### config.mk
export PLATFORM = asap7
export DESIGN_NAME = bitty_core_p
export DESIGN_NICKNAME = d
export VERILOG_FILES = /design/src/rtl/bitty_pkg.sv /design/src/rtl/bitty_alu_p.sv /design/src/rtl/bitty_core_p.sv
export SDC_FILE = /design/constraint.sdc
export NUM_CORES = 1
export LEC_CHECK = 0
export ABC_AREA = 1
export BUFFER_PORTS_ARGS = -buffer_cell BUFx2_ASAP7_75t_R
export CAP_MARGIN = 10
export CELL_PAD_IN_SITES_DETAIL_PLACEMENT = 0
export CELL_PAD_IN_SITES_GLOBAL_PLACEMENT = 1
export CORE_MARGIN = 0.75
export CORE_UTILIZATION = 51
export CORNER = BC
export CTS_CLUSTER_SIZE = 28
export DETAILED_ROUTE_END_ITERATION = 8
export PLACE_DENSITY_LB_ADDON = 0.1
export SETUP_SLACK_MARGIN = 2.0
export SLEW_MARGIN = 5
export SYNTH_ARGS = -nofsm -noshare
export SYNTH_HDL_FRONTEND = slang
export SYNTH_HIERARCHICAL = 1
export SYNTH_MINIMUM_KEEP_SIZE = 0
export SYNTH_SLANG_ARGS = --single-unit
### constraint.sdc
# times in ps, capacitances in fF
create_clock -name clk -period 325 [get_ports clk]
set_clock_uncertainty 20 [all_clocks]
set_input_delay 48.75 -clock clk [delete_from_list [all_inputs] [get_ports clk]]
set_output_delay 48.75 -clock clk [all_outputs]
set_load 5 [all_outputs]
### src/rtl/bitty_pkg.sv
// Shared opcode, FSM state and CMP-result encodings for the bitty core and its ALU.
// Any build option (BITTY_SHIFTER_EN) only changes which of these opcodes the ALU accepts.
package bitty_pkg;

  localparam int OP_W = 4;

  typedef enum logic [OP_W-1:0] {
    OP_ADD = 4'd0,
    OP_SUB = 4'd1,
    OP_AND = 4'd2,
    OP_OR  = 4'd3,
    OP_XOR = 4'd4,
    OP_SHL = 4'd5,
    OP_SHR = 4'd6,
    OP_CMP = 4'd7,
    OP_MOV = 4'd8
  } op_e;

  typedef enum logic [1:0] {
    ST_IDLE = 2'd0,
    ST_READ = 2'd1,
    ST_EXEC = 2'd2,
    ST_WB   = 2'd3
  } state_e;

  localparam logic [1:0] CMP_EQ = 2'd0;
  localparam logic [1:0] CMP_LT = 2'd1;
  localparam logic [1:0] CMP_GT = 2'd2;

endpackage

### src/rtl/bitty_alu_p.sv
// Combinational ALU: add/sub/logic/cmp/mov, plus shifts when BITTY_SHIFTER_EN is defined.
// Zero latency, no handshake; unknown or disabled opcodes raise illegal_o with y_o = 0.
module bitty_alu_p
  import bitty_pkg::*;
#(
  parameter int WIDTH = 16
) (
  input  logic [OP_W-1:0]  op_i,
  input  logic [WIDTH-1:0] a_i,
  input  logic [WIDTH-1:0] b_i,
  output logic [WIDTH-1:0] y_o,
  output logic             illegal_o
);

`ifdef BITTY_SHIFTER_EN
  localparam int SW = $clog2(WIDTH);
`endif

  always_comb begin
    y_o       = '0;
    illegal_o = 1'b0;
    case (op_i)
      OP_ADD: y_o = a_i + b_i;
      OP_SUB: y_o = a_i - b_i;
      OP_AND: y_o = a_i & b_i;
      OP_OR:  y_o = a_i | b_i;
      OP_XOR: y_o = a_i ^ b_i;
`ifdef BITTY_SHIFTER_EN
      // Only the low log2(WIDTH) bits of B count as shift amount.
      OP_SHL: y_o = a_i << b_i[SW-1:0];
      OP_SHR: y_o = a_i >> b_i[SW-1:0];
`endif
      OP_CMP: begin
        if (a_i == b_i) begin
          y_o = WIDTH'(CMP_EQ);
        end else if (a_i < b_i) begin
          y_o = WIDTH'(CMP_LT);
        end else begin
          y_o = WIDTH'(CMP_GT);
        end
      end
      OP_MOV: y_o = b_i;
      default: illegal_o = 1'b1;
    endcase
  end

endmodule

### src/rtl/bitty_core_p.sv
// Multi-cycle bitty core: IDLE->READ->EXEC->WB, result/done (or err) in WB, 4 cycles per instruction.
// instr_ready is high only in IDLE; optional shifter controlled by BITTY_SHIFTER_EN.
module bitty_core_p
  import bitty_pkg::*;
#(
  parameter  int WIDTH = 16,
  parameter  int NREGS = 8,
  localparam int RA    = $clog2(NREGS)
) (
  input  logic             clk,
  input  logic             reset_n,
  input  logic             instr_valid,
  output logic             instr_ready,
  input  logic [OP_W-1:0]  instr_op,
  input  logic [RA-1:0]    instr_rx,
  input  logic [RA-1:0]    instr_ry,
  input  logic             instr_use_imm,
  input  logic [WIDTH-1:0] instr_imm,
  output logic [WIDTH-1:0] result,
  output logic             done,
  output logic             err,
  input  logic [RA-1:0]    dbg_addr,
  output logic [WIDTH-1:0] dbg_data
);

  state_e state_q, state_d;

  logic [OP_W-1:0]  op_q;
  logic [RA-1:0]    rx_q, ry_q;
  logic             use_imm_q;
  logic [WIDTH-1:0] imm_q;
  logic [WIDTH-1:0] a_q, b_q;
  logic [WIDTH-1:0] alu_q;
  logic             illegal_q;
  logic [WIDTH-1:0] result_q;
  logic             done_q, err_q;
  logic [WIDTH-1:0] regs_q [NREGS];

  logic [WIDTH-1:0] alu_y;
  logic             alu_illegal;
  logic             hs;

  assign instr_ready = (state_q == ST_IDLE);
  assign hs          = instr_valid & instr_ready;

  always_ff @(posedge clk or negedge reset_n) begin
    if (!reset_n) begin
      state_q <= ST_IDLE;
    end else begin
      state_q <= state_d;
    end
  end

  always_comb begin
    state_d = state_q;
    case (state_q)
      ST_IDLE: if (hs) state_d = ST_READ;
      ST_READ: state_d = ST_EXEC;
      ST_EXEC: state_d = ST_WB;
      ST_WB:   state_d = ST_IDLE;
      default: state_d = ST_IDLE;
    endcase
  end

  bitty_alu_p #(.WIDTH(WIDTH)) u_alu (
    .op_i      (op_q),
    .a_i       (a_q),
    .b_i       (b_q),
    .y_o       (alu_y),
    .illegal_o (alu_illegal)
  );

  // Operands and the ALU result are staged so each state does one thing.
  always_ff @(posedge clk or negedge reset_n) begin
    if (!reset_n) begin
      op_q      <= '0;
      rx_q      <= '0;
      ry_q      <= '0;
      use_imm_q <= 1'b0;
      imm_q     <= '0;
      a_q       <= '0;
      b_q       <= '0;
      alu_q     <= '0;
      illegal_q <= 1'b0;
      result_q  <= '0;
      done_q    <= 1'b0;
      err_q     <= 1'b0;
    end else begin
      done_q <= 1'b0;
      err_q  <= 1'b0;
      if (hs) begin
        op_q      <= instr_op;
        rx_q      <= instr_rx;
        ry_q      <= instr_ry;
        use_imm_q <= instr_use_imm;
        imm_q     <= instr_imm;
      end
      if (state_q == ST_READ) begin
        a_q <= regs_q[rx_q];
        b_q <= use_imm_q ? imm_q : regs_q[ry_q];
      end
      // result/done/err are loaded on entry to WB so they are visible during WB.
      if (state_q == ST_EXEC) begin
        alu_q     <= alu_y;
        illegal_q <= alu_illegal;
        done_q    <= ~alu_illegal;
        err_q     <= alu_illegal;
        if (!alu_illegal) begin
          result_q <= alu_y;
        end
      end
    end
  end

  always_ff @(posedge clk or negedge reset_n) begin
    if (!reset_n) begin
      for (int i = 0; i < NREGS; i++) begin
        regs_q[i] <= '0;
      end
    end else if (state_q == ST_WB && !illegal_q) begin
      regs_q[rx_q] <= alu_q;
    end
  end

  assign result   = result_q;
  assign done     = done_q;
  assign err      = err_q;
  assign dbg_data = regs_q[dbg_addr];

endmodule

## Word-level counts from Yosys, hierarchy flattened

Cells that the tools add are included.
Widths: inputs -> output; s select.

- Bits in registers: 224
- Input bits: 33
- Output and inout port bits: 35

- Add/subtract/negate cells: 2
- $lt $le $gt $ge: 5
- Equality and inequality tests: 11
- Mux-type cells: 21
- Bitwise operators: 7
- Reduce and logical (&&, ||, !) cells: 7

Operators by type and width:

| operator | count |
|---|---|
| $bmux 16 s3 | 3 |
| $mux 16 | 9 |
| $bwmux 128 | 1 |
| $pmux 16 s7 | 1 |
| $demux 16 s3 | 1 |
| $add 16x16->16 | 1 |
| $and 16x16->16 | 1 |
| $eq 16x16->1 | 1 |
| $lt 16x16->1 | 1 |
| $or 16x16->16 | 1 |
| $sub 16x16->16 | 1 |
| $xor 16x16->16 | 1 |
| $ge 4x4->1 const B | 3 |
| $not 3->4 | 3 |
| $eq 4x2->1 const B | 2 |
| $eq 4x3->1 const B | 2 |
| $pmux 2 s4 | 1 |
| $reduce_or 7->1 | 1 |
| $eq 2x2->1 const B | 2 |
| $eq 4x1->1 const B | 1 |
| $eq 4x4->1 const B | 1 |
| $logic_not 4->1 | 1 |
| $lt 4x1->1 const B | 1 |
| $mux 2 | 2 |
| 8 further kinds | 11 |

## Longest topological paths before layout

Gate-level depths: netlist (run 1).

- Depth after elaboration: 6
- Mapped depth: 14
- Depth with buffers taken out: 14

## By module

Netlist (run 1), hierarchy kept.

Modules (own cells, without submodules):

| module | instances | cells an instance | area each (um2) | sequential area each (um2) |
|---|---|---|---|---|
| bitty_core_p | 1 | 1527 | 204.995 | 84.914 |
| bitty_alu_p | 1 | 462 | 46.029 | 0.000 |

## Worst setup path after synthesis (run 1)

OpenSTA, ideal clock, no wires.

- Path type: register -> register
- Start point: register op_q[3]
- End point: register result_q[10] (netlist: result[10])
- Library setup time: 14.8 ps
- Arrival time: 263.9 ps
- Data required time: 290.2 ps
- Path slack: 26.4 ps
- Cell stages (with the launch flop): 13
- Path buffers: 3
- Path through: DFFASRHQNx1 INVx1 INVx1 AND3x1 BUFx2 INVx1 AND3x1 INVx1 AND3x1 BUFx2 INVx1 BUFx2 AO21x1

- Cells in the longest elaborated chain, start to end: 3
- Elaborated cells on any way between the ends: 10

Ends and longest elaborated chain:

| item | line | text |
|---|---|---|
| start, declared | bitty_core_p.sv:28 | `logic [OP_W-1:0] op_q;` |
| start signal, assigned | bitty_core_p.sv:92 | `op_q <= instr_op;` |
| $eq 4x1->1 (tied with other cells) | bitty_alu_p.sv:22 | `case (op_i)` |
| $reduce_or 7->1 (no source line) | n/a |  |
| $reduce_and 2->1 (no source line) | n/a |  |
| end signal, assigned | bitty_core_p.sv:109 | `result_q <= alu_y;` |
| end, declared | bitty_core_p.sv:35 | `logic [WIDTH-1:0] result_q;` |

Several ways; a longest one is shown, not always the timed one.
A chain may end at the register's enable or synchronous reset.

## Worst setup path after layout (run 1)

- Start point: register rx_q[0]
- End point: register a_q[6]

- Cells in the longest elaborated chain, start to end: 4

Ends and longest elaborated chain:

| item | line | text |
|---|---|---|
| start, declared | bitty_core_p.sv:29 | `logic [RA-1:0] rx_q, ry_q;` |
| start signal, assigned | bitty_core_p.sv:93 | `rx_q <= instr_rx;` |
| $not 3->4 (not written as such) | bitty_core_p.sv:99 | `a_q <= regs_q[rx_q];` |
| $bmux 16 s3 | bitty_core_p.sv:99 |  |
| $mux 16 (not written as such) (2 in a row) | bitty_core_p.sv:99 |  |
| end signal, assigned | bitty_core_p.sv:99 |  |
| end, declared | bitty_core_p.sv:32 | `logic [WIDTH-1:0] a_q, b_q;` |

No other way between the ends. The select of a mux whose other input is x is not followed.

==> results.json, run 1 <==
{
  "ys.flop_type": "DFFASRHQNx1",
  "m3_length_um": 3250,
  "ys_seq_elements": 224,
  "slowest_delay_ps": 53,
  "worstPathMaxFanout": 96,
  "synth_top_area_cell": "DFFASRHQNx1",
  "die_w_um": 23.7,
  "dr_total_vias": 19200,
  "die_area_um2": 561,
  "clk_path_buf_depth": 3,
  "cts.sinks": 224,
  "worst_slew_pin_slew_ps": 283,
  "fin_crit_ps": 298,
  "grt_pass1_vias": 17100,
  "postSynthAreaPerCell_um2": 0.126,
  "finalSetupTns_ps": 0,
  "dpl_worst_slack_ps": 34.0,
  "slowest_stage": "DFFASRHQNx1",
  "hold_path_class": "input pin to flop",
  "critPathBufInv": 1,
  "grt_max_degree": 97,
  "worstSetupPathType": "flop to flop",
  "required_ps": 352,
  "synth_seq_area_share_pct": 33.8,
  "wl_m2_um": 2490,
  "drtPass1Iterations": 4,
  "htree_levels": 1,
  "drt-initial-drc-count": 240,
  "numCtsBuffers": 15,
  "nets": 2349,
  "cts-root-buf": "BUFx8",
  "drive_above_1_share_pct": 25.2,
  "power_density_mw_per_mm2": 34600,
  "gp_congestion": 0.608,
  "yosys.cell_count.top_type": "NAND2x1",
  "hold_violations": 0,
  "post_cts.repair.setup_buffers": 0,
  "via_per_inst": 7.74,
  "ant_nets": 0,
  "slew_viol_final": 0,
  "rsz0062_at_grt": "no",
  "clkSlewWorstSetupHoldPaths_ps": 14,
  "num-fill-cells": 2738,
  "io_pins": 68,
  "p_leak_uw": 0.142,
  "irDropWorstVdd_v": 0.0104,
  "status": "finished clean",
  "syn_area_um2": 251,
  "critPathTopFamily": "simple AND/OR/NAND/NOR gates",
  "track_usage_pct": 14.2,
  "gr-total-overflow": 0,
  "maxCapViolCount": 0,
  "fp.dieH_um": 23.7,
  "routed_wl_um": 6640,
  "max_freq_ghz": 3.36,
  "async_flop_share_pct": 100,
  "max_slew_margin_pct": 11.6,
  "synth_warnings": 33,
  "synthDistinctLibCells": 39,
  "rows": 81,
  "final-setup-viol-count": 0,
  "end_kind": "flop",
  "start_kind": "flop",
  "wl_m4_um": 755,
  "cts_tree": "done",
  "insertion_delay_ps": 65,
  "layout_setup_ws_ps": 27.4,
  "synth.top_cell.area_share_pct": 33.8,
  "ys_top_cells_by_area": "DFFASRHQNx1 34%, AOI21x1 11%, NAND2x1 11%, OA21x2 7.5%, AO21x1 6.2%",
  "dp_hpwl_um": 4640,
  "yosys-top-cells-count": "318 x NAND2x1, 245 x AOI21x1, 224 x DFFASRHQNx1",
  "areaGrowthSynthToFinish_pct": 10.7,
  "netlist_instances": 1989,
  "start_util_pct": 51.8,
  "drc": 0,
  "coreArea_um2": 484,
  "worstPathCellList": "BUFx6f > NAND2x1 > NAND3x1 > OAI21x1 > NOR2x1 > AOI21x1",
  "portBuffers": 67,
  "fin_crit_sh_pct": 91.6,
  "wl_per_cell_um": 2.67,
  "antenna_cells": 0,
  "arrival_ps": 324,
  "grt_pass1_wl_um": 9900
}
==> final timing paths <==
check	cells past startpoint	to	from	slack, ps
worst max-delay path	6	a_q[6]	rx_q[0]	27
worst min-delay path	4	rx_q[0]	instr_rx[0]	4
worst max register to register	6	a_q[6]	rx_q[0]	27
worst min register to register	1	illegal_q	illegal_q	24
max in group asynchronous	5	regs_q[82]	reset_n	195
min in group asynchronous	4	regs_q[1]	reset_n	6
==> registers in the layout, summed over array words and instances, names as in the netlist <==
name,cells
alu_q,16
result,16
state_q,2
regs_q,128
op_q,4
imm_q,16
b_q,16
a_q,16
ry_q,3
err,1
rx_q,3
done,1
use_imm_q,1
illegal_q,1
==> worst register-to-register path, stage delays in order (launching register included) <==
cell and delay [ps]:
DFFASRHQNx1 53, BUFx6f 35, NAND2x1 129, NAND3x1 12
OAI21x1 8, NOR2x1 12, AOI21x1 10
==> cell families (layout without fill, tap and decap cells) <==
group | after synthesis | in the layout | share of synthesized area, %
other | 1 | 224 | 0.0174
XOR/XNOR | 34 | 34 | 2.18
AND/OR/NAND/NOR | 599 | 599 | 22.1
adder cells (fa/ha/maj) | 12 | 12 | 0.685
AO/OA/AOI/OAI | 775 | 775 | 33.2
flip-flops | 224 | 224 | 33.8
buffers and inverters | 344 | 453 | 8.06
==> placed cells by master (no fill, tap or decap), types with 18 or more instances in the layout <==
cell         Yosys  final
OA21x2         184    184
XOR2x2          19     19
NAND3x1         21     21
BUFx2           84    151
AND3x1          39     39
TIEHIx1          1    224
OAI21x1        130    130
BUFx3           24     45
DFFASRHQNx1    224    224
AO21x1         179    179
AOI21x1        245    245
INVx1          211    210
NOR2x1         118    118
NAND2x1        318    318
AND2x2          70     70
OA211x2         18     18
==> report_power, final <==
part           switching (uW)  internal [uW]
Combinational            3880           2620
Clock                     401            453
Sequential                564           1710
Total                    4840           4790
==> what timing repair did <==
action                                 in CTS  in global routing
hold buffers                               83                  1
endpoints found under the hold margin      74                  1
resized for setup                           0                  0
==> area by class of cell <==
class / count / area [um2] / share of cell area [%]
Multi-Input combinational cell: 1420 / 146 / 52.5
Sequential cell: 224 / 84.9 / 30.5
Timing Repair Buffer: 211 / 17.5 / 6.28
Tie cell: 224 / 9.80 / 3.52
Inverter: 218 / 9.67 / 3.48
Clock buffer: 19 / 5.15 / 1.85
Tap cell: 162 / 4.72 / 1.70
Clock inverter: 5 / 0.423 / 0.152
==> metal layers <==
| metal | up-vias | GRT usage, % | part of all wire (%) |
|---|---|---|---|
| M6 | 0 | 0 | 0.015 |
| M5 | 2 | 1.98 | 2.0 |
| M2 | 11000 | 34.6 | 38 |
| M7 | - | 0 | 0 |
| M3 | 1165 | 29.2 | 49 |
| M1 | 6951 | - | - |
| M4 | 103 | 3.58 | 11 |
==> through the flow <==
step | cell area [um2] | power (uW) | util (%) | instances | hold WS, ps
6_report | 278 | 9630 | 57.4 | 2483 | 4.31
5_1_grt | 278 | 9950 | 57.4 | 2483 | 0.350
4_1_cts | 278 | 9580 | 57.4 | 2482 | 0.200
3_5_place_dp | 266 | 8660 | 55.0 | 2375 | 22.5
3_3_place_gp | 266 | 8620 | 55.0 | 2375 | 22.7
2_1_floorplan | 261 | 7830 | - | 2212 | 11.8
Note: power is estimated with default switching activity, not from simulation.
==> run 2: changes to the inputs <==
--- a/config.mk
+++ b/config.mk
@@ -6,6 +6,7 @@
 export NUM_CORES = 1
 export LEC_CHECK = 0
 export ABC_AREA = 1
+export ABC_CLOCK_PERIOD_IN_PS = 280
 export BUFFER_PORTS_ARGS = -buffer_cell BUFx2_ASAP7_75t_R
 export CAP_MARGIN = 10
 export CELL_PAD_IN_SITES_DETAIL_PLACEMENT = 0
==> constraint.sdc (replaced) <==
# times in ps, capacitances in fF
create_clock -name clk -period 280 [get_ports clk]
set_clock_uncertainty 20 [all_clocks]
set_input_delay 42 -clock clk [delete_from_list [all_inputs] [get_ports clk]]
set_output_delay 42 -clock clk [all_outputs]
set_load 5 [all_outputs]
==> run 2 against run 1 <==
  * Clock-buffer cell count up 2
  * Utilization up 1.5 points
  * Critical path depth up 7
  * Non-clock buffer count up 67
  * Clock power up 15%
  * Sequential share of layout area down 0.75 points
  * Total power up 20%
  * Fmax up 8.6%
  * First-iteration DRC count up 67%
==> results.json, run 2 (synthesis gave the netlist of run 1 again) <==
{
  "worstPathCellList": "INVx2 > BUFx6f > XOR2x2 > NAND3x1 > NAND2x1 > NAND2x2 > AOI21x1 > BUFx3 > NOR3x1 > OAI21x1 > NAND2x2 > AND3x1 > AO21x1",
  "gr-total-overflow": 0,
  "placedInstanceArea_um2": 271,
  "max_slew_margin_pct": 40.9,
  "hold_path_depth": 5,
  "r2r_cells": 13,
  "wl_per_cell_um": 2.64,
  "rows": 81,
  "maxCapViolCount": 0,
  "dp_hpwl_um": 4860,
  "dpl_worst_slack_ps": 5.56,
  "portBuffers": 67,
  "nets": 2416,
  "slew_viol_final": 0,
  "power.switching_uw": 5740,
  "largest_register_ffs": 128,
  "drc": 0,
  "irDropWorstVdd_v": 0.0135,
  "seq_area_um2": 84.9,
  "clkSlewWorstSetupHoldPaths_ps": 13,
  "p_comb_share_pct": 68.4,
  "routed_wl_um": 6750,
  "layout_setup_ws_ps": 5.99,
  "final-setup-viol-count": 0,
  "drtPass1Iterations": 4,
  "crit_cells": 13,
  "io_pins": 68,
  "worst_slew_pin_slew_ps": 189,
  "power_density_mw_per_mm2": 40400,
  "grt_max_degree": 97,
  "antenna_cells": 0,
  "coreArea_um2": 484,
  "insertion_delay_ps": 68,
  "fin_crit_ps": 274,
  "p_int_uw": 5780,
  "seqPwrFrac_pct": 23.0,
  "crit_top_cell": "NAND2x2",
  "critPathTopFamily": "simple AND/OR/NAND/NOR gates",
  "hold_path_class": "input pin to flop",
  "clk_path_buf_depth": 3,
  "die_area_um2": 561,
  "rsz0062_at_grt": "yes",
  "die_w_um": 23.7,
  "end_kind": "flop",
  "arrival_ps": 303,
  "required_ps": 309,
  "slowest_stage": "DFFASRHQNx1",
  "finalSetupTns_ps": 0,
  "grt_pass1_wl_um": 10000,
  "critPathBufInv": 3,
  "whs_ps": 4.68,
  "start_kind": "flop",
  "multi_input_area_um2": 146,
  "drt-initial-drc-count": 401,
  "gp_congestion": 0.605,
  "p_leak_uw": 0.149,
  "power_frac_clock_pct": 8.6,
  "cts.sinks": 224,
  "fin_crit_sh_pct": 97.9,
  "switching_share_pct": 49.8,
  "status": "finished clean",
  "worstSetupPathType": "flop to flop",
  "final_cell_mix": "317 x NAND2x1, 245 x AOI21x1, 224 x DFFASRHQNx1, 224 x TIEHIx1, 195 x INVx1",
  "num-fill-cells": 2708,
  "track_usage_pct": 14.4,
  "cts_tree": "done",
  "max_freq_ghz": 3.65,
  "slowest_delay_ps": 43,
  "grt_pass1_vias": 17200,
  "fin_area_um2": 285,
  "drive_above_1_share_pct": 28.1,
  "numCtsBuffers": 15,
  "start_util_pct": 51.8,
  "ant_nets": 0,
  "top_register": "regs_q",
  "layout_commonest_cell": "NAND2x1",
  "via_per_inst": 7.67,
  "dr_total_vias": 19600,
  "worstPathMaxFanout": 6,
  "fp.dieH_um": 23.7,
  "cts-root-buf": "BUFx8",
  "areaGrowthSynthToFinish_pct": 13.5,
  "htree_levels": 1,
  "hold_violations": 0
}
-- run 2: changes by cell type in the layout (fill, tap and decap cells not counted), sizes merged --
cell,previous run,this run
BUF,230,299
-- run 2: stage by stage --
step | util [%] | instances | total power (uW)
floorplan | - | 2212 | 9090
global placement | 56.0 | 2420 | 10200
detailed placement | 56.0 | 2420 | 10300
CTS | 58.5 | 2535 | 11300
global route | 58.9 | 2552 | 11900
finish | 58.9 | 2552 | 11500
-- run 2: power groups by stage --
| stage | clock (uW) | combinational, uW | sequential, uW |
|---|---|---|---|
| after floorplan | 0 | 6530 | 2560 |
| after global placement | 0 | 7550 | 2670 |
| after detailed placement | 0 | 7590 | 2670 |
| after CTS | 998 | 7700 | 2650 |
| after global routing | 1030 | 8170 | 2680 |
| final | 986 | 7880 | 2650 |
-- run 2: worst paths after layout --
kind                                from         end  slack, ps
max                               b_q[1]  result[15]          6
min                        instr_imm[15]   imm_q[15]          5
max reg2reg                       b_q[1]  result[15]          6
min reg2reg                    illegal_q   illegal_q         24
max in group asynchronous        reset_n   illegal_q        176
min in group asynchronous        reset_n      b_q[3]          5
-- run 2: layer usage --
layer	share of wire, %	vias up	GRT usage (%)	routed length (um)
M7	0	-	0	0
M3	50	1224	29.9	3360
M4	12	96	3.61	777
M2	37	11200	35.3	2510
M5	1.5	0	1.28	99
M1	-	7087	-	-
M6	0	0	0	0
-- run 2: repair_timing --
item                       4_1_cts  5_1_grt
resized for setup                0       14
setup buffers                    0       17
setup endpoints to repair        2       14
hold endpoints to repair        63        0
hold buffers                    89        0
pin swaps                        1       14
-- run 2: worst reg2reg max path: cells and delay by family, from the launching register on --
| kind | cells | stage delay, ps |
|---|---|---|
| and+or+nand+nor | 6 | 88 |
| buffers and inverters | 3 | 46 |
| DFF | 1 | 43 |
| AOI/OAI and AO/OA | 3 | 35 |
| xor gates and xnor gates | 1 | 24 |
-- run 2: cell type report --
cell class | count | area share, %
timing repair buffer | 278 | 8.42
tie | 224 | 3.44
multi-input combinational | 1420 | 51.2
clock inverter | 5 | 0.174
inverter | 218 | 3.47
sequential | 224 | 29.8
tap | 162 | 1.66
clock buffer | 21 | 1.82
==> run 3: changes to the inputs <==
--- a/config.mk
+++ b/config.mk
@@ -6,13 +6,13 @@
 export NUM_CORES = 1
 export LEC_CHECK = 0
 export ABC_AREA = 1
-export ABC_CLOCK_PERIOD_IN_PS = 280
+export ABC_CLOCK_PERIOD_IN_PS = 320
 export BUFFER_PORTS_ARGS = -buffer_cell BUFx2_ASAP7_75t_R
 export CAP_MARGIN = 10
 export CELL_PAD_IN_SITES_DETAIL_PLACEMENT = 0
 export CELL_PAD_IN_SITES_GLOBAL_PLACEMENT = 1
 export CORE_MARGIN = 0.75
-export CORE_UTILIZATION = 51
+export CORE_UTILIZATION = 55
 export CORNER = BC
 export CTS_CLUSTER_SIZE = 28
 export DETAILED_ROUTE_END_ITERATION = 8
==> constraint.sdc (replaced) <==
# times in ps, capacitances in fF
create_clock -name clk -period 320 [get_ports clk]
set_clock_uncertainty 20 [all_clocks]
set_input_delay 48 -clock clk [delete_from_list [all_inputs] [get_ports clk]]
set_output_delay 48 -clock clk [all_outputs]
set_load 5 [all_outputs]
==> run 3 against run 2 <==
  * Utilization rose by 2.9 points
  * Setup slack improved by 17 ps
  * Critical path depth fell by 2
  * Total power fell by 15%
  * Flip-flop and latch count did not move
  * First-iteration DRC count fell by 18%
  * Wire length fell by 4.1%
==> results.json, run 3 (synthesis gave the netlist of run 1 again) <==
{
  "dp_hpwl_um": 4470,
  "areaGrowthSynthToFinish_pct": 10.5,
  "p_leak_uw": 0.141,
  "htree_levels": 1,
  "finalSetupTns_ps": 0,
  "switching_share_pct": 50.3,
  "start_kind": "flop",
  "fin_crit_sh_pct": 92.8,
  "final_cell_mix": "318 x NAND2x1, 245 x AOI21x1, 224 x DFFASRHQNx1, 224 x TIEHIx1, 210 x INVx1",
  "maxCapViolCount": 0,
  "ant_nets": 0,
  "max_slew_margin_pct": 29.7,
  "placedInstanceArea_um2": 265,
  "slew_viol_final": 0,
  "antenna_cells": 0,
  "start_util_pct": 55.9,
  "worstPathMaxFanout": 8,
  "dr_total_vias": 19100,
  "coreArea_um2": 449,
  "max_freq_ghz": 3.37,
  "insertion_delay_ps": 65,
  "largest_register_ffs": 128,
  "required_ps": 349,
  "via_per_inst": 7.74,
  "final-setup-viol-count": 0,
  "clk_path_buf_depth": 3,
  "clkSlewWorstSetupHoldPaths_ps": 16,
  "grt_pass1_wl_um": 9720,
  "drt-initial-drc-count": 327,
  "finalNonFillerCells": 2470,
  "power_frac_clock_pct": 9.0,
  "fin_area_um2": 277,
  "arrival_ps": 326,
  "p_int_uw": 4870,
  "drc": 0,
  "grt_max_degree": 97,
  "grt_pass1_vias": 17000,
  "irDropWorstVdd_v": 0.0151,
  "portBuffers": 67,
  "top_register": "regs_q",
  "seqPwrFrac_pct": 23.7,
  "power_density_mw_per_mm2": 35300,
  "cts-root-buf": "BUFx8",
  "cts.sinks": 224,
  "end_kind": "flop",
  "layout_commonest_cell": "NAND2x1",
  "drtPass1Iterations": 4,
  "nets": 2341,
  "dp_cells": 2360,
  "p_comb_share_pct": 67.3,
  "hold_violations": 0,
  "power.switching_uw": 4920,
  "cts_tree": "done",
  "worst_slew_pin_slew_ps": 225,
  "gp_congestion": 0.606,
  "fin_crit_ps": 297,
  "fp.dieH_um": 22.9,
  "numCtsBuffers": 15,
  "hold_path_class": "input pin to async pin",
  "io_pins": 68,
  "r2r_setup_slack_ps": 23,
  "rsz0062_at_grt": "no",
  "rows": 78,
  "die_w_um": 22.9,
  "worstSetupPathType": "flop to flop",
  "power.total_uw": 9790,
  "fin_util_pct": 61.7,
  "track_usage_pct": 14.7,
  "drive_above_1_share_pct": 25.0,
  "gr-total-overflow": 0,
  "status": "finished clean",
  "die_area_um2": 523,
  "wl_per_cell_um": 2.62,
  "routed_wl_um": 6470
}
run 3: routing by layer:
| layer | up-vias | routed length [um] | part of all wire, % | global-route usage, % |
|---|---|---|---|---|
| M1 | 6937 | - | - | - |
| M2 | 10800 | 2390 | 37 | 36.3 |
| M3 | 1265 | 3200 | 49 | 30.0 |
| M4 | 107 | 758 | 12 | 3.37 |
| M5 | 0 | 120 | 1.9 | 2.13 |
| M6 | 0 | 0 | 0 | 0 |
| M7 | - | 0 | 0 | 0 |
run 3: power by group through the flow:
stage / registers [uW] / clock network, uW / logic, uW
after detailed placement: 2340 / 0 / 6440
after CTS: 2320 / 884 / 6530
after global placement: 2330 / 0 / 6400
final: 2320 / 881 / 6590
after floorplan: 2240 / 0 / 5710
after global routing: 2350 / 916 / 6830
run 3: repair_timing:
action                                 CTS  global route
endpoints found under the hold margin   52             0
hold buffers                            85             0
setup buffers                            0             0
setup endpoints to repair                0             0
resized for setup                        0             0
run 3: critical path, cell delays in order (launching register included):
cell	delay [ps]
DFFASRHQNx1	40
INVx1	35
XNOR2x2	39
NAND2x1	11
AOI21x1	16
AOI21x1	26
OAI21x1	11
XOR2x2	26
AOI21x1	8
NAND2x1	14
AND3x1	20
AO21x1	12
run 3: area by class of cell:
cell class,count,area [um2]
inverters,218,9.67
multi-input cells,1420,146
tie cells,224,9.80
repair buffers,203,16.6
flip-flops and latches,224,84.9
clock inverters,6,0.802
clock buffers,19,5.19
fillers,2480,172
well taps,156,4.55
run 3: worst paths after layout:
kind / startpoint / end / cells past startpoint
setup / recovery: b_q[1] / result[9] / 11
hold / removal: reset_n / a_q[3] / 4
setup reg to reg: b_q[1] / result[9] / 11
hold reg to reg: illegal_q / illegal_q / 1
max in group asynchronous: reset_n / result[15] / 4
min in group clk: instr_valid / state_q[0] / 3
run 3: per-stage QoR:
stage / hold WS [ps] / setup WS, ps
6_report: 6.20 / 23.1
2_1_floorplan: 11.1 / 21.4
4_1_cts: 1.30 / 25.9
3_5_place_dp: 22.7 / 29.8
3_3_place_gp: 22.8 / 30.1
5_1_grt: 3.75 / 16.4
